**config.mk**
```make
export PLATFORM = asap7
export DESIGN_NAME = cog_vid_queue_flat
export DESIGN_NICKNAME = d
export VERILOG_FILES = /design/src/rtl/cog_vid_queue_if.sv /design/src/rtl/cog_vid_queue.sv /design/src/flat_wrapper.sv
export SDC_FILE = /design/constraint.sdc
export NUM_CORES = 1
export LEC_CHECK = 0
export BUFFER_PORTS_ARGS = -buffer_cell BUFx2_ASAP7_75t_R
export CORE_MARGIN = 1
export CORE_UTILIZATION = 33
export CORNER = TC
export CTS_CLUSTER_SIZE = 40
export DETAILED_ROUTE_END_ITERATION = 8
export PLACE_DENSITY = 0.6
export SKIP_LAST_GASP = 1
export SLEW_MARGIN = 20
export SYNTH_ARGS = -nofsm -noshare
export SYNTH_HDL_FRONTEND = slang
export SYNTH_SLANG_ARGS = --single-unit
```
**constraint.sdc**
```tcl
# times in ps, capacitances in fF
create_clock -name clk_cog -period 380 [get_ports clk_cog]
set_clock_uncertainty 15 [all_clocks]
set_input_delay 76 -clock clk_cog [delete_from_list [all_inputs] [get_ports clk_cog]]
set_output_delay 76 -clock clk_cog [all_outputs]
set_load 0.5 [all_outputs]
```
**src/rtl/cog_vid_queue_if.sv**
```systemverilog
// cog_vid_queue_if: WAITVID pair bundle between the cog/shifter side and the video queue
interface cog_vid_queue_if #(parameter int AW = 2);
   logic        enable, flush, push, stall, ack, underrun, clr_ur;
   logic [31:0] push_pixel, push_color, pixel, color;
   logic [AW:0] level;
   logic [7:0]  urcnt;
   modport master (
      output enable, flush, push, push_pixel, push_color, ack, clr_ur,
      input  stall, pixel, color, level, underrun, urcnt
   );
   modport slave (
      input  enable, flush, push, push_pixel, push_color, ack, clr_ur,
      output stall, pixel, color, level, underrun, urcnt
   );
endinterface

```
**src/rtl/cog_vid_queue.sv**
```systemverilog
// cog_vid_queue: FIFO of WAITVID {color, pixel} pairs feeding the cog video shifter,
// advancing one pair per shifter ack rising edge and counting stale reloads.
module cog_vid_queue #(
   parameter int DEPTH = 4,
   parameter int AW    = 2
) (
   input  logic           clk_cog,
   input  logic           ena,
   cog_vid_queue_if.slave vq
);
   logic [63:0]   r_mem [DEPTH];
   logic [AW-1:0] r_wr, r_rd;
   logic [AW:0]   r_cnt;
   logic [31:0]   r_px, r_co;
   logic          r_fresh, r_ack_d, r_ur;
   logic [7:0]    r_urcnt;
   logic          w_stall, w_rise, w_acc, w_empty, w_ue, w_wr_fifo;
   assign w_empty   = r_cnt == '0;
   assign w_stall   = (r_cnt == (AW+1)'(DEPTH)) & r_fresh;
   assign w_rise    = vq.ack & ~r_ack_d & vq.enable;
   assign w_acc     = vq.push & ~w_stall;
   assign w_ue      = w_rise & w_empty & ~w_acc & ~r_fresh & ~vq.flush;
   // a push only lands in the FIFO when it cannot go straight to the output pair
   assign w_wr_fifo = ena & ~vq.flush & w_acc & (w_rise ? ~w_empty : (~w_empty | r_fresh));
   always_ff @(posedge clk_cog)
      if (w_wr_fifo) r_mem[r_wr] <= {vq.push_color, vq.push_pixel};
   always_ff @(posedge clk_cog) begin
      if (!ena) begin
         r_wr    <= '0;
         r_rd    <= '0;
         r_cnt   <= '0;
         r_px    <= '0;
         r_co    <= '0;
         r_fresh <= 1'b0;
         r_ack_d <= 1'b0;
         r_ur    <= 1'b0;
         r_urcnt <= '0;
      end else begin
         r_ack_d <= vq.ack & vq.enable;
         if (vq.clr_ur) begin
            r_ur    <= w_ue;
            r_urcnt <= {7'd0, w_ue};
         end else if (w_ue) begin
            r_ur    <= 1'b1;
            r_urcnt <= (r_urcnt == 8'hff) ? r_urcnt : r_urcnt + 8'd1;
         end
         if (vq.flush) begin
            r_wr    <= '0;
            r_rd    <= '0;
            r_cnt   <= '0;
            r_px    <= '0;
            r_co    <= '0;
            r_fresh <= 1'b0;
         end else begin
            if (w_wr_fifo) r_wr <= r_wr + 1'b1;
            if (w_rise & ~w_empty) begin
               {r_co, r_px} <= r_mem[r_rd];
               r_rd         <= r_rd + 1'b1;
               r_fresh      <= 1'b1;
               if (!w_acc) r_cnt <= r_cnt - 1'b1;
            end else if (w_rise & w_acc) begin
               r_px    <= vq.push_pixel;
               r_co    <= vq.push_color;
               r_fresh <= 1'b1;
            end else if (w_rise) begin
               r_fresh <= 1'b0;
            end else if (w_acc) begin
               if (w_empty & ~r_fresh) begin
                  r_px    <= vq.push_pixel;
                  r_co    <= vq.push_color;
                  r_fresh <= 1'b1;
               end else begin
                  r_cnt <= r_cnt + 1'b1;
               end
            end
         end
      end
   end
   assign vq.stall    = w_stall;
   assign vq.pixel    = r_px;
   assign vq.color    = r_co;
   assign vq.level    = r_cnt + {{AW{1'b0}}, r_fresh};
   assign vq.underrun = r_ur;
   assign vq.urcnt    = r_urcnt;
endmodule

```
**src/flat_wrapper.sv**
```systemverilog
// flat-port wrapper written by rule: the top's interface ports become plain ports
module cog_vid_queue_flat 
#(
   parameter int DEPTH = 4,
   parameter int AW    = 2
)
  (clk_cog, ena, vq_enable, vq_flush, vq_push, vq_push_pixel, vq_push_color, vq_ack, vq_clr_ur, vq_stall, vq_pixel, vq_color, vq_level, vq_underrun, vq_urcnt);
  cog_vid_queue_if #(.AW(AW)) vq_i ();
  input  logic clk_cog;
  input  logic ena;
  input wire logic [$bits(vq_i.enable)-1:0] vq_enable;
  input wire logic [$bits(vq_i.flush)-1:0] vq_flush;
  input wire logic [$bits(vq_i.push)-1:0] vq_push;
  input wire logic [$bits(vq_i.push_pixel)-1:0] vq_push_pixel;
  input wire logic [$bits(vq_i.push_color)-1:0] vq_push_color;
  input wire logic [$bits(vq_i.ack)-1:0] vq_ack;
  input wire logic [$bits(vq_i.clr_ur)-1:0] vq_clr_ur;
  output wire logic [$bits(vq_i.stall)-1:0] vq_stall;
  output wire logic [$bits(vq_i.pixel)-1:0] vq_pixel;
  output wire logic [$bits(vq_i.color)-1:0] vq_color;
  output wire logic [$bits(vq_i.level)-1:0] vq_level;
  output wire logic [$bits(vq_i.underrun)-1:0] vq_underrun;
  output wire logic [$bits(vq_i.urcnt)-1:0] vq_urcnt;
  assign vq_i.enable = vq_enable;
  assign vq_i.flush = vq_flush;
  assign vq_i.push = vq_push;
  assign vq_i.push_pixel = vq_push_pixel;
  assign vq_i.push_color = vq_push_color;
  assign vq_i.ack = vq_ack;
  assign vq_i.clr_ur = vq_clr_ur;
  assign vq_stall = vq_i.stall;
  assign vq_pixel = vq_i.pixel;
  assign vq_color = vq_i.color;
  assign vq_level = vq_i.level;
  assign vq_underrun = vq_i.underrun;
  assign vq_urcnt = vq_i.urcnt;
  cog_vid_queue #(.DEPTH(DEPTH), .AW(AW)) u_core (.clk_cog(clk_cog), .ena(ena), .vq(vq_i));
endmodule
```
==> flow_metrics.py <==
metrics = {
    "synth": {
        "synth-xor-area-share": 0.00397,
        "postSynthAreaPerCell_sq_um": 0.128,
        "synth_compound_area_frac": 0.340,
        "synth_cell_types": 41,
        "synthCells": 1914,
        "synth_top_area_share": 0.403,
        "async_flop_share": 0,
        "synth_area_sq_um": 246,
        "ys_warn_count": 1,
        "synth_fp_nets": 1985,
        "synth_fa_ha_area_frac": 0,
        "ys_dominant_reg_cell": "DFFHQNx1",
        "synth_top_area_cell": "DFFHQNx1",
        "yosys_register_bits": 340,
        "synth_commonest_cells": "340 x DFFHQNx1, 277 x INVx1, 251 x AO21x1",
        "yosys.area_share.simple": 0.142,
        "seq_area_frac_synth": 0.403,
        "synthMostInstantiatedCell": "DFFHQNx1",
        "synth_comb_area_leader": "compound AO/OA/AOI/OAI gates",
        "synth_area_leaders": "DFFHQNx1 40%, OA211x2 9.2%, AO21x1 8.9%",
    },
    "die": {
        "die_w_microns": 29.3,
        "fp.dieArea_sq_um": 858,
        "coreArea_sq_um": 736,
        "initial_core_util": 0.334,
        "die_h_microns": 29.3,
        "rows": 100,
        "io_pins": 148,
    },
    "critical_path": {
        "crit_path_end_kind": "register",
        "crit_fanout": 84,
        "path_class": "reg -> reg",
        "worstPathRequired_ps": 450,
        "slowest_stage": "DFFHQNx3",
        "path_delay_family": "compound AO/OA/AOI/OAI gates",
        "path_buf_inv": 2,
        "cp_slowest_stage_delay_ps": 92,
        "cp.arrival_ps": 472,
        "path_cells": "BUFx10, BUFx24, OA211x2, OA31x2, OA211x2",
        "startpoint_type": "register",
        "critPathMostFrequentCell": "OA211x2",
    },
    "clock_network": {
        "path_clk_slew_ps": 17,
        "tritoncts": "done",
        "post-cts-setup-buffers": 0,
        "cts_made_buffers": 20,
        "root_buffer": "BUFx8",
        "clock_sinks": 340,
        "htree_levels": 1,
        "clock_latency_ps": 92,
        "clk_path_buf_depth": 3,
    },
    "run": {
        "drv_cap": 0,
    },
    "routing": {
        "drtPass1Iterations": 4,
        "vias": 17500,
        "drc_errors": 0,
        "drtIter0Drc": 402,
        "drt-vias-per-instance": 7.63,
        "postRouteAntennaNets": 0,
        "routed_wl_mm": 5.87,
        "wire_per_inst_microns": 2.56,
    },
    "cells_and_area": {
        "area_delta_synth_final_pct": 9.64,
        "final_cells": 2297,
        "drive_gt1_frac": 0.329,
        "post-route-util": 0.366,
        "num_antenna_cells": 0,
        "nNetsFinal": 2104,
    },
    "timing": {
        "maxSlewViolCount": 0,
        "worstMarginPinSlew_ps": 233,
        "max_freq_ghz": 2.48,
        "setup_ws_ps": -22.8,
        "period_needed_ps": 403,
        "fin_crit_sh": 1.06,
        "finalHoldViolCount": 0,
        "setup_violations": 12,
        "grt_setup_unrepaired": "no",
        "slew_headroom": 0.273,
    },
    "power_and_ir_drop": {
        "ir_drop_uv": 4230,
        "power_leakage_nw": 245,
        "power.density_nw_per_um2": 9190,
    },
    "place": {
        "gp_congestion": 0.536,
        "port_buffers": 147,
        "dp.cells": 2193,
        "hpwlAfterDp_mm": 3.58,
    },
    "worst_hold_path": {
        "worstHoldStart": "vq_push_color[14]",
        "min_path_type": "in -> reg",
    },
    "grt": {
        "grt_pass1_vias": 16000,
        "grt_pass1_wl_mm": 8.88,
        "grt.overflow.total": 0,
        "grt_use_total": 0.0796,
        "grt_max_degree": 95,
    },
    "outcome": {
        "status": "finished with violations",
        "violations": "setup timing",
    },
}
placed cells by master (no fill, tap or decap), drive strengths merged, types with 11 or more instances in the layout:
| cell | synthesis | routed |
|---|---|---|
| OR3 | 74 | 74 |
| AND3 | 80 | 80 |
| AO21 | 261 | 261 |
| AOI21 | 129 | 129 |
| INV | 277 | 280 |
| OA21 | 69 | 69 |
| BUF | 173 | 301 |
| OA211 | 195 | 195 |
| AND2 | 11 | 11 |
| DFFHQN | 340 | 340 |
| OA31 | 64 | 64 |
| NAND2 | 198 | 198 |
worst register-to-register path, stage by stage, from the launching register on:
cell      delay [ps]
DFFHQNx3          92
BUFx10            42
BUFx24            40
OA211x2          149
OA31x2            27
OA211x2           32
final cells by class:
cell class | instances | area [sq um]
Tap cell | 251 | 7.32
Clock inverter | 4 | 0.539
Multi-Input combinational cell | 1124 | 119
Clock buffer | 31 | 7.87
Timing Repair Buffer | 270 | 23.1
Inverter | 277 | 12.1
Sequential cell | 340 | 99.2
Fill cell | 3507 | 467
what timing repair did:
item / in CTS / in global routing
setup endpoints to repair: 1 / 2
hold buffers: 67 / 1
resized for setup: 2 / 2
hold endpoints to repair: 124 / 1
registers in the layout, indices dropped and copies added (netlist names), named ones only:
signal / flops
u_core.vq.underrun: 1
u_core.r_rd: 2
u_core.r_mem: 256
u_core.vq.color: 32
u_core.r_ack_d: 1
u_core.vq.pixel: 32
u_core.r_fresh: 1
u_core.r_wr: 2
u_core.vq.urcnt: 8
u_core.r_cnt: 3
per-stage QoR:
step | setup slack, ps | total power, W | setup TNS (ps) | instance area (sq um) | hold slack, ps
5_1_grt | 0.983 | 0.00254 | 0 | 270 | 0.0365
6_report | -22.8 | 0.00248 | -222 | 270 | 8.05
2_1_floorplan | 90.5 | 0.00162 | 0 | 246 | 47.7
3_5_place_dp | 3.19 | 0.00169 | 0 | 256 | 48.8
4_1_cts | 3.08 | 0.00249 | 0 | 269 | 1.58
3_3_place_gp | 5.43 | 0.00168 | 0 | 256 | 49.1
cells by family (layout without fill, tap and decap cells):
family	after synthesis	count (layout)
DFF	340	340
xor gates and xnor gates	6	6
and+or+nand+nor	388	388
buffers and inverters	450	582
AOI/OAI and AO/OA	730	730
routing by layer:
layer / global-route usage / wire length, microns / share of wire
M7: 0 / 0 / 0
M6: 0 / 0 / 0
M5: 0.0152 / 179 / 0.030
M4: 0.0148 / 445 / 0.076
M3: 0.162 / 2830 / 0.48
M2: 0.194 / 2420 / 0.41
path summary, 6_finish.rpt:
kind / endpoint / slack (ps) / depth (start not counted)
setup / recovery: u_core.vq.pixel[20] / -23 / 5
hold / removal: u_core.r_mem[2][46] / 8 / 2
setup reg to reg: u_core.vq.pixel[20] / -23 / 5
hold reg to reg: u_core.vq.underrun / 49 / 2
where the power goes:
part           internal (W)  switching, W  leakage (nW)  total (W)
Clock              0.000435      0.000380          12.5   0.000815
Sequential          0.00120     0.0000705          75.6    0.00127
Combinational      0.000231      0.000166           157   0.000397
Power figures use the tool's default switching activity.
